### config.mk
export PLATFORM = ihp-sg13g2
export DESIGN_NAME = nn_inference_sequencer
export DESIGN_NICKNAME = d
export VERILOG_FILES = /design/src/rtl/nn_inference_sequencer.sv
export SDC_FILE = /design/constraint.sdc
export NUM_CORES = 1
export LEC_CHECK = 0
export BUFFER_PORTS_ARGS = -buffer_cell sg13g2_buf_2
export CORE_MARGIN = 24
export CORE_UTILIZATION = 50
export CTS_BUF_LIST = sg13g2_buf_4 sg13g2_buf_8
export DETAILED_ROUTE_END_ITERATION = 16
export GPL_ROUTABILITY_DRIVEN = 0
export PLACE_DENSITY = 0.71
export SLEW_MARGIN = 20
export SYNTH_ARGS = -nofsm -noshare
export SYNTH_HDL_FRONTEND = slang
export SYNTH_SLANG_ARGS = --single-unit
export TNS_END_PERCENT = 20
### constraint.sdc
create_clock -name clk -period 2.1 [get_ports clk]
set_clock_uncertainty 0.15 [all_clocks]
set_input_delay 0.315 -clock clk [delete_from_list [all_inputs] [get_ports clk]]
set_output_delay 0.315 -clock clk [all_outputs]
set_load 0.005 [all_outputs]
### src/rtl/nn_inference_sequencer.sv
`default_nettype none
// ============================================================================
// Module   : nn_inference_sequencer
// Purpose  : Runs one inference pass through the input layer and layer 1.
//            It accepts a start request and streams a binary pixel frame into
//            the input layer. It then waits for the layer 1 result, captures
//            it, acknowledges layer 1 and presents the result on a
//            valid/ready port. It also arbitrates the layer 1 weight/bias
//            write port: the loader gets it only while no frame is in flight.
// Ports    : clk, reset            - clock, synchronous active-high reset
//            start                 - inference request (sampled in IDLE)
//            pix_valid/pix_data    - pixel source, pix_ready back-pressure
//            readyForInputs        - input layer can accept a frame
//            inputsInbound/pixelValue - pixel stream to the input layer
//            layer1OutputsReady/layer1Output - layer 1 result
//            outputsRecieved       - one-cycle ack to layer 1
//            result_valid/result_data/result_ready - result port
//            cfg_req/cfg_grant     - weight loader arbitration
//            busy, error           - status (error is sticky)
// Revision : 1.0 - initial release
// ============================================================================
module nn_inference_sequencer #(
   parameter int NUM_PIXELS     = 10,
   parameter int PIX_CNT_WIDTH  = 10,
   parameter int OUT_WIDTH      = 8,
   parameter int TIMEOUT_CYCLES = 1024
) (
   input  logic                 clk,
   input  logic                 reset,
   input  logic                 start,
   input  logic                 pix_valid,
   input  logic                 pix_data,
   output logic                 pix_ready,
   input  logic                 readyForInputs,
   output logic                 inputsInbound,
   output logic                 pixelValue,
   input  logic                 layer1OutputsReady,
   input  logic [OUT_WIDTH-1:0] layer1Output,
   output logic                 outputsRecieved,
   output logic                 result_valid,
   output logic [OUT_WIDTH-1:0] result_data,
   input  logic                 result_ready,
   input  logic                 cfg_req,
   output logic                 cfg_grant,
   output logic                 busy,
   output logic                 error
);

   // One extra bit of headroom so TIMEOUT_CYCLES itself is representable.
   localparam int c_TO_WIDTH = $clog2(TIMEOUT_CYCLES + 1);
   localparam logic [PIX_CNT_WIDTH-1:0] c_LAST_PIX  = PIX_CNT_WIDTH'(NUM_PIXELS - 1);
   localparam logic [c_TO_WIDTH-1:0]    c_LAST_WAIT = c_TO_WIDTH'(TIMEOUT_CYCLES - 1);

   typedef enum logic [2:0] {
      IDLE     = 3'd0,
      CFG      = 3'd1,
      WAIT_RDY = 3'd2,
      STREAM   = 3'd3,
      WAIT_L1  = 3'd4,
      PRESENT  = 3'd5,
      ERR      = 3'd6
   } seqState_t;

   seqState_t                r_state;
   seqState_t                w_stateNext;
   logic [PIX_CNT_WIDTH-1:0] r_pixCnt;
   logic [PIX_CNT_WIDTH-1:0] w_pixCntNext;
   logic [c_TO_WIDTH-1:0]    r_waitCnt;
   logic [c_TO_WIDTH-1:0]    w_waitCntNext;

   logic                 r_pixReady;
   logic                 r_inputsInbound;
   logic                 w_inboundNext;
   logic                 r_pixelValue;
   logic                 w_pixelValueNext;
   logic                 r_outputsRecieved;
   logic                 w_ackNext;
   logic                 r_resultValid;
   logic [OUT_WIDTH-1:0] r_resultData;
   logic [OUT_WIDTH-1:0] w_resultDataNext;
   logic                 r_cfgGrant;
   logic                 r_busy;
   logic                 r_error;
   logic                 w_errorNext;

   // ------------------------------------------------------------------------
   // State register plus registered outputs. The state-derived outputs are
   // registered from the next state so that they line up with the state
   // they describe.
   // ------------------------------------------------------------------------
   always_ff @(posedge clk) begin
      if (reset) begin
         r_state           <= IDLE;
         r_pixCnt          <= '0;
         r_waitCnt         <= '0;
         r_pixReady        <= 1'b0;
         r_inputsInbound   <= 1'b0;
         r_pixelValue      <= 1'b0;
         r_outputsRecieved <= 1'b0;
         r_resultValid     <= 1'b0;
         r_resultData      <= '0;
         r_cfgGrant        <= 1'b0;
         r_busy            <= 1'b0;
         r_error           <= 1'b0;
      end else begin
         r_state           <= w_stateNext;
         r_pixCnt          <= w_pixCntNext;
         r_waitCnt         <= w_waitCntNext;
         r_pixReady        <= (w_stateNext == STREAM);
         r_inputsInbound   <= w_inboundNext;
         r_pixelValue      <= w_pixelValueNext;
         r_outputsRecieved <= w_ackNext;
         r_resultValid     <= (w_stateNext == PRESENT);
         r_resultData      <= w_resultDataNext;
         r_cfgGrant        <= (w_stateNext == CFG);
         r_busy            <= (w_stateNext != IDLE);
         r_error           <= w_errorNext;
      end
   end

   // ------------------------------------------------------------------------
   // Next-state and next-output logic.
   // ------------------------------------------------------------------------
   always_comb begin
      w_stateNext      = r_state;
      w_pixCntNext     = r_pixCnt;
      w_waitCntNext    = r_waitCnt;
      w_inboundNext    = 1'b0;
      w_pixelValueNext = r_pixelValue;
      w_ackNext        = 1'b0;
      w_resultDataNext = r_resultData;
      w_errorNext      = r_error;

      case (r_state)
         IDLE: begin
            // The loader wins a tie; a start in the same cycle is dropped.
            if (cfg_req) begin
               w_stateNext = CFG;
            end else if (start) begin
               w_stateNext  = WAIT_RDY;
               w_errorNext  = 1'b0;
               w_pixCntNext = '0;
            end
         end
         CFG: begin
            if (!cfg_req) begin
               w_stateNext = IDLE;
            end
         end
         WAIT_RDY: begin
            if (readyForInputs) begin
               w_stateNext = STREAM;
            end
         end
         STREAM: begin
            // pix_ready is high for the whole of STREAM, so a transfer
            // is simply pix_valid.
            if (pix_valid) begin
               w_inboundNext    = 1'b1;
               w_pixelValueNext = pix_data;
               w_pixCntNext     = r_pixCnt + 1'b1;
               if (r_pixCnt == c_LAST_PIX) begin
                  w_stateNext   = WAIT_L1;
                  w_waitCntNext = '0;
               end
            end else if (r_pixCnt != '0) begin
               // A gap once the frame has begun would split the frame.
               w_stateNext = ERR;
               w_errorNext = 1'b1;
            end
         end
         WAIT_L1: begin
            // Ready is checked first so that it wins on the final cycle.
            if (layer1OutputsReady) begin
               w_resultDataNext = layer1Output;
               w_ackNext        = 1'b1;
               w_stateNext      = PRESENT;
            end else if (r_waitCnt == c_LAST_WAIT) begin
               w_stateNext = ERR;
               w_errorNext = 1'b1;
            end else begin
               w_waitCntNext = r_waitCnt + 1'b1;
            end
         end
         PRESENT: begin
            if (result_ready) begin
               w_stateNext = IDLE;
            end
         end
         ERR: begin
            // error stays set here; it clears only on the next accepted start.
            if (start) begin
               w_stateNext = IDLE;
            end
         end
         default: begin
            w_stateNext = IDLE;
         end
      endcase
   end

   assign pix_ready       = r_pixReady;
   assign inputsInbound   = r_inputsInbound;
   assign pixelValue      = r_pixelValue;
   assign outputsRecieved = r_outputsRecieved;
   assign result_valid    = r_resultValid;
   assign result_data     = r_resultData;
   assign cfg_grant       = r_cfgGrant;
   assign busy            = r_busy;
   assign error           = r_error;

endmodule
`default_nettype wire

==> results of run 1 <==
[final cells by class]
type	count	area (um2)
inverter	11	59.9
fill	422	2740
tie	40	290
sequential	40	1960
timing repair buffer	46	394
clock buffer	9	131
multi-input combinational	185	1810
[worst min-delay path, stage by stage]
cell,delay [ns]
buf_2,0.06
nand2_1,0.03
a21oi_1,0.05
[sequential cells by signal (all words and copies together) (netlist names)]
| register | count |
|---|---|
| r_waitCnt | 11 |
| r_pixCnt | 10 |
| result_data | 8 |
| r_state | 3 |
| busy | 1 |
| cfg_grant | 1 |
| error | 1 |
| inputsInbound | 1 |
| outputsRecieved | 1 |
| pix_ready | 1 |
| pixelValue | 1 |
| result_valid | 1 |
[cell usage in the layout (no fill, tap or decap), drive strengths merged]
master,Yosys,routed
buf,11,55
or2,6,6
nor2b,4,4
nand3,3,3
and2,9,9
nor4,11,11
tiehi,1,40
dfrbpq,40,40
nor2,25,25
mux2,2,2
and4,1,1
and3,1,1
or3,3,3
a22oi,3,3
nand3b,2,2
a21oi,24,24
xnor2,9,9
nor3,17,17
nand2,28,28
or4,5,5
nand2b,6,6
o21ai,15,15
nand4,7,7
a21o,1,1
a221oi,3,3
inv,11,11
[through the flow]
step | utilization, % | setup WS [ns] | hold WS, ns
3_3_place_gp | 61.1 | 0.589 | 0.115
6_report | 62.9 | 0.526 | 0.108
4_1_cts | 62.9 | 0.534 | 0.0961
2_1_floorplan | - | 0.892 | 0.102
5_1_grt | 62.9 | 0.395 | 0.0917
3_5_place_dp | 61.1 | 0.548 | 0.114
[how the worst max path moves through the flow]
| stage | endpoint | slack (ns) | cells past startpoint |
|---|---|---|---|
| final | r_waitCnt[6] | 0.53 | 7 |
| after global routing | r_waitCnt[4] | 0.40 | 7 |
| after CTS | r_waitCnt[6] | 0.53 | 7 |
| after detailed placement | r_waitCnt[6] | 0.55 | 7 |
| after global placement | r_waitCnt[7] | 0.59 | 7 |
| after floorplan | r_pixCnt[1] | 0.89 | 6 |
[metal layers]
layer	track usage, %	wire length [um]
Metal2	12.2	3600
Metal3	9.36	3370
Metal5	0	0
Metal4	0	186
[cells by family (layout without fill, tap and decap cells)]
group,count (synthesis),in the layout
AO/OA/AOI/OAI,46,46
XOR/XNOR,9,9
flip-flops,40,40
other,1,40
buffers and inverters,22,66
AND/OR/NAND/NOR,128,128
multiplexers,2,2
[power by group through the flow]
stage               Combinational, mW  Sequential, mW  Clock, mW
floorplan                      0.0519            1.06          0
global placement               0.0749            1.06          0
detailed placement             0.0753            1.06          0
CTS                            0.0756            1.05      0.331
global route                   0.0861            1.05      0.360
finish                         0.0768            1.05      0.321
==> results_dict.tcl, run 1 <==
set metrics [dict create \
    synth_top_cells_by_count "dfrbpq_1 (40), nand2_1 (28), a21oi_1 (23), nor2_1 (23), nor3_1 (17)" \
    grtUsageTotal_pct 5.32 \
    fin_cells 331 \
    r2r_cells 7 \
    switchingPower_mw 0.214 \
    synth_top_area_share_pct 49.5 \
    finalSetupViolCount 0 \
    cts.sinks 40 \
    hpwlAfterDp_mm 5.60 \
    synthToLayoutAreaGrowth_pct 17.3 \
    r2r_start "r_state[1]" \
    synth_seq_cells 40 \
    holdPathEnd "result_data[1]" \
    synth_compound_area_share_pct 11.3 \
    hold_viol 0 \
    reg2reg_slack_ns 0.53 \
    synth.avg_cell_area_um2 16.0 \
    crit_path_max_fanout 7 \
    antenna_found_initial 0 \
    drt_iter0_markers 72 \
    synth_top_area_cell "dfrbpq_1" \
    ant_nets 0 \
    synth_comb_area_leader "simple AND/OR/NAND/NOR gates" \
    pwr-share-seq_pct 72.4 \
    coreArea_um2 7380 \
    die_area_um2 18800 \
    worst-path-buf-inv 2 \
    nets 350 \
    num_antenna_cells 0 \
    port-buffer-count 32 \
    p_leak_nw 183 \
    startpoint_type "register" \
    clock_latency_ns 0.23 \
    fp.dieH_um 137 \
    path_cells "buf_1, nand3b_1, nor4_2, a22oi_1, buf_1, o21ai_1, a21oi_1" \
    drv_fanout 0 \
    yosys.area_share.simple_pct 30.1 \
    r2r-end "r_waitCnt[6]" \
    timing.max_cap.violations 0 \
    min_path_cells 3 \
    cp_data_required_time_ns 2.06 \
    drt-total-wl_mm 7.16 \
    synth.most_common_cell "dfrbpq_1" \
    tapCellCount 0 \
    worst_path_max_delay_cell "nand3b_1" \
    critPathMaxStageDelay_ns 0.25 \
    crit_start "r_state[1]" \
    fin_area_um2 4640 \
    place_area_um2 4510 \
    fin_crit_sh_pct 75.0 \
    initial_core_util_pct 53.6 \
    drt_first_pass_iters 4 \
    synth-seq-area-share_pct 49.5 \
    ys_types 32 \
    combPwrFrac_pct 5.3 \
    fmax_mhz 635 \
    drc 0 \
    rows 22 \
    grt_pass1_wl_mm 11.5 \
    dp_cells 322 \
    ctsResizeCount 0 \
    worstPathArrival_ns 1.53 \
    synth_mux_area_share_pct 0.917 \
    wl_per_cell_um 21.6 \
    synth_warnings 1 \
    fin_crit_ns 1.57 \
    cts_tree "done" \
    hold_class "in2reg" \
    cts_hold_buf 0 \
    netlist_area_um2 3960 \
    critPathTopFamily "simple AND/OR/NAND/NOR gates" \
    relSlewSlack_pct 89.0 \
    synth.area.top_cells "dfrbpq_1 (50%), a21oi_1 (5.3%), nand2_1 (5.1%), nor2_1 (4.2%), nor3_1 (3.9%)" \
    clk_pin_slew_ns 0.04 \
    critPathCaptureType "register" \
    die_w_um 137 \
    synth_xor_area_share_pct 3.30 \
    p_int_mw 1.23 \
    cts_buffers 9 \
    synth_ff_type "dfrbpq_1" \
    root_buffer "buf_4" \
    ir_drop_uv 6370 \
    rsz0062_at_grt "no" \
    switching_share_pct 14.8 \
    crit_type "reg2reg" \
    status "complete, no violations" \
    grt_max_degree 9 \
    setup-tns-final_ns 0 \
    h-tree-depth 3 \
    drive_gt1_share_pct 14.5 \
    clock_path_buffers 2 \
    worst_slew_pin_slew_ns 0.276 \
    clkPwrFrac_pct 22.2 \
    p_total_mw 1.44 \
    drv_slew 0 \
    path_common_cell "buf_1" \
    grt_pass1_vias 1926 \
    cts_setup_buffers 0 \
    pin_count 33 \
    min-delay-start "layer1Output[1]" \
    vias 1865 \
    globalRouteOverflowTotal 0 \
    synthCells 248 \
    viasPerCell 5.63 \
    power.density_nw_per_um2 311 \
]
(Power assumes the default switching activity.)
==> run 2: changes to the inputs <==
==> constraint.sdc (replaced) <==
create_clock -name clk -period 1.65 [get_ports clk]
set_clock_uncertainty 0.15 [all_clocks]
set_input_delay 0.2475 -clock clk [delete_from_list [all_inputs] [get_ports clk]]
set_output_delay 0.2475 -clock clk [all_outputs]
set_load 0.005 [all_outputs]
==> results_dict.tcl, run 2 (synthesis gave the netlist of run 1 again) <==
set metrics [dict create \
    cts_buffers 9 \
    die_w_um 137 \
    seq_area_um2 1960 \
    drt-total-wl_mm 7.31 \
    cts_hold_buf 0 \
    worstPathArrival_ns 1.36 \
    drv_fanout 0 \
    fp.dieH_um 137 \
    crit_type "reg2reg" \
    fin_crit_ns 1.42 \
    hold_viol 0 \
    grt_pass1_vias 2000 \
    finalSetupViolCount 0 \
    clk_pin_slew_ns 0.04 \
    root_buffer "buf_4" \
    grt_max_degree 9 \
    timing.max_cap.violations 0 \
    num_antenna_cells 0 \
    initial_core_util_pct 53.6 \
    top_register "r_waitCnt" \
    relSlewSlack_pct 88.1 \
    clock_path_buffers 2 \
    tapCellCount 0 \
    p_leak_nw 186 \
    nets 354 \
    drv_slew 0 \
    drc 0 \
    die_area_um2 18800 \
    power.density_nw_per_um2 390 \
    use_metal3_pct 9.19 \
    cp_data_required_time_ns 1.59 \
    status "complete, no violations" \
    wl_per_cell_um 21.8 \
    setup-tns-final_ns 0 \
    vias 1887 \
    rows 22 \
    port-buffer-count 32 \
    crit_path_max_fanout 6 \
    ctsResizeCount 0 \
    hpwlAfterDp_mm 5.93 \
    grtUsagemetal4_pct 0.0472 \
    fillers 400 \
    drt_first_pass_iters 4 \
    place_area_um2 4540 \
    hold_class "in2reg" \
    grtUsageTotal_pct 5.51 \
    drive_gt1_share_pct 14.3 \
    layout_common_cells "dfrbpq_1 (40), tiehi (40), buf_2 (33)" \
    ir_drop_uv 5460 \
    fin_area_um2 4670 \
    startpoint_type "register" \
    multi_input_comb_area_um2 1810 \
    grt_pass1_wl_mm 11.9 \
    globalRouteOverflowTotal 0 \
    worst_slew_pin_slew_ns 0.299 \
    pin_count 33 \
    viasPerCell 5.63 \
    antenna_found_initial 0 \
    clock_latency_ns 0.22 \
    ant_nets 0 \
    grt.busiest_layer "Metal2" \
    synthToLayoutAreaGrowth_pct 18.0 \
    grt_util_metal2_pct 13.2 \
    rsz0062_at_grt "no" \
    h-tree-depth 3 \
    fmax_mhz 705 \
    cts.sinks 40 \
    coreArea_um2 7380 \
    cts_tree "done" \
    largest_reg_flops 11 \
    critPathCaptureType "register" \
    fin_crit_sh_pct 85.9 \
    drt_iter0_markers 108 \
    cts_setup_buffers 0 \
]
run 2: cell types whose count changed in the layout (fill, tap and decap cells not counted), sizes merged:
cell / before / now
buf: 55 / 59
run 2: power breakdown:
part / switching, mW / total (mW) / internal, mW
Combinational: 0.0587 / 0.0975 / 0.0388
Sequential: 0.00649 / 1.33 / 1.33
Clock: 0.193 / 0.392 / 0.199
run 2: final timing paths:
kind,start,end,slack [ns],depth (start not counted)
setup / recovery,r_pixCnt[2],busy,0.23,5
hold / removal,layer1Output[0],result_data[0],0.05,3
setup reg to reg,r_pixCnt[2],busy,0.23,5
hold reg to reg,r_waitCnt[10],r_waitCnt[10],0.13,2
run 2: critical path, stage by stage, from the launching register on:
cell and delay, ns:
dfrbpq_1 0.23, nor4_2 0.20, nand4_1 0.17, a221oi_1 0.29
and3_1 0.18, a21oi_1 0.06
run 2: per-stage QoR:
stage / power (mW) / hold WS (ns) / utilization (%) / instances / setup slack, ns
2_1_floorplan: 1.41 / 0.102 / - / 287 / 0.446
3_3_place_gp: 1.44 / 0.120 / 61.5 / 326 / 0.262
3_5_place_dp: 1.44 / 0.120 / 61.5 / 326 / 0.267
4_1_cts: 1.84 / 0.0347 / 63.2 / 335 / 0.251
5_1_grt: 1.90 / 0.0304 / 63.2 / 335 / 0.131
6_report: 1.82 / 0.0490 / 63.2 / 335 / 0.232
run 2: layout make-up:
cell class                 instances  share of cell area (%)
clock buffer                       9                    2.80
multi-input combinational        185                    38.7
sequential                        40                    42.0
inverter                          11                    1.28
timing repair buffer              50                    9.05
tie                               40                    6.22
run 2: routing by layer:
metal   wire (um)  vias to the layer above  share of wire (%)
Metal5          0                        -                  0
Metal4        165                        0                2.3
Metal3       3430                       27                 47
Metal2       3710                      827                 51
Metal1          -                     1033                  -
==> run 3: changes to the inputs <==
--- a/config.mk
+++ b/config.mk
@@ -12,6 +12,7 @@
 export DETAILED_ROUTE_END_ITERATION = 16
 export GPL_ROUTABILITY_DRIVEN = 0
 export PLACE_DENSITY = 0.71
+export RECOVER_POWER = 50
 export SLEW_MARGIN = 20
 export SYNTH_ARGS = -nofsm -noshare
 export SYNTH_HDL_FRONTEND = slang
==> results_dict.tcl, run 3 (synthesis gave the netlist of run 1 again) <==
set metrics [dict create \
    cts_buffers 9 \
    cts_hold_buf 0 \
    crit_path_max_fanout 8 \
    antenna_found_initial 0 \
    port-buffer-count 32 \
    ant_nets 0 \
    seq_area_um2 1960 \
    cts.sinks 40 \
    globalRouteOverflowTotal 0 \
    multi_input_comb_area_um2 1800 \
    die_w_um 137 \
    tapCellCount 0 \
    vias 1907 \
    coreArea_um2 7380 \
    path_cells "nor2_1, and2_1, and2_1, buf_2, nand2_1, a21oi_1" \
    worstPathArrival_ns 1.36 \
    worst_slew_pin_slew_ns 0.292 \
    relSlewSlack_pct 88.4 \
    startpoint_type "register" \
    finalSetupViolCount 0 \
    viasPerCell 5.69 \
    wl_per_cell_um 22.0 \
    ctsResizeCount 0 \
    drv_fanout 0 \
    fillers 403 \
    top_register "r_waitCnt" \
    timing.max_cap.violations 0 \
    drv_slew 0 \
    ir_drop_uv 6230 \
    fin_crit_ns 1.42 \
    grt_max_degree 9 \
    hpwlAfterDp_mm 5.93 \
    nets 354 \
    hold_class "in2reg" \
    rsz0062_at_grt "no" \
    synthToLayoutAreaGrowth_pct 17.1 \
    worst_slack_ns 0.226 \
    p_leak_nw 186 \
    num_antenna_cells 0 \
    rows 22 \
    drive_gt1_share_pct 8.96 \
    grt_pass1_wl_mm 11.9 \
    setup-tns-final_ns 0 \
    drt_iter0_markers 97 \
    crit_type "reg2reg" \
    power.density_nw_per_um2 393 \
    cts_setup_buffers 0 \
    drc 0 \
    clock_path_buffers 2 \
    cp_data_required_time_ns 1.58 \
    initial_core_util_pct 53.6 \
    grt_pass1_vias 2000 \
    hold_viol 0 \
    critPathCaptureType "register" \
    critPathMaxStageDelay_ns 0.22 \
    die_area_um2 18800 \
    clk_pin_slew_ns 0.04 \
    pre_cts_slack_ns 0.267 \
    cts_tree "done" \
    fin_crit_sh_pct 86.3 \
    p_total_mw 1.82 \
    fp.dieH_um 137 \
    worst_path_max_delay_cell "dfrbpq_1" \
    root_buffer "buf_4" \
    clock_latency_ns 0.22 \
    layout_common_cells "dfrbpq_1 (40), tiehi (40), buf_1 (33)" \
    largest_reg_flops 11 \
    h-tree-depth 3 \
    path_common_cell "and2_1" \
    fmax_mhz 702 \
    status "complete, no violations" \
    pin_count 33 \
    drt-total-wl_mm 7.36 \
    drt_first_pass_iters 4 \
    grtUsageTotal_pct 5.51 \
]
[run 3: changes by cell type in the layout (fill, tap and decap cells not counted)]
cell / previous run / this run
a21oi_1: 23 / 24
buf_2: 33 / 17
nor2_1: 23 / 24
buf_1: 17 / 33
nor2_2: 2 / 1
a21oi_2: 1 / 0
[run 3: per-layer routing]
layer   wire length [um]  share of wire [%]  vias to the layer above  global-route usage [%]
Metal2              3700                 50                      839                    13.2
Metal5                 0                  0                        -                       0
Metal4               175                2.4                        0                  0.0472
Metal3              3490                 47                       35                    9.19
Metal1                 -                  -                     1033                       -
[run 3: path summary, 6_finish.rpt]
check                   from             end  slack [ns]  depth (start not counted)
min          layer1Output[0]  result_data[0]        0.05                          3
min reg2reg    r_waitCnt[10]   r_waitCnt[10]        0.13                          2
max reg2reg       r_state[0]  result_data[1]        0.23                          6
max               r_state[0]  result_data[1]        0.23                          6
[run 3: worst max-delay path: cells and delay by family (launching register included)]
kind	cells	cell delay, ns
buf+inv	1	0.17
simple gates	4	0.66
flops	1	0.22
compound gates	1	0.09
[run 3: area by class of cell]
type | count | area share [%]
Sequential cell | 40 | 42.3
Multi-Input combinational cell | 185 | 38.8
Tie cell | 40 | 6.27
Timing Repair Buffer | 50 | 8.50
Clock buffer | 9 | 2.82
Inverter | 11 | 1.29
[run 3: metrics by stage]
stage	utilization [%]	instance area [um2]	instances	hold WS (ns)
after global placement	61.5	4540	326	0.120
after floorplan	-	4240	287	0.102
after global routing	62.7	4630	335	0.0304
final	62.7	4630	335	0.0481
after CTS	63.2	4670	335	0.0347
after detailed placement	61.5	4540	326	0.120
[run 3: report_power, final]
group	switching (mW)	internal [mW]
clock network	0.195	0.199
logic	0.0585	0.0363
registers	0.00594	1.33
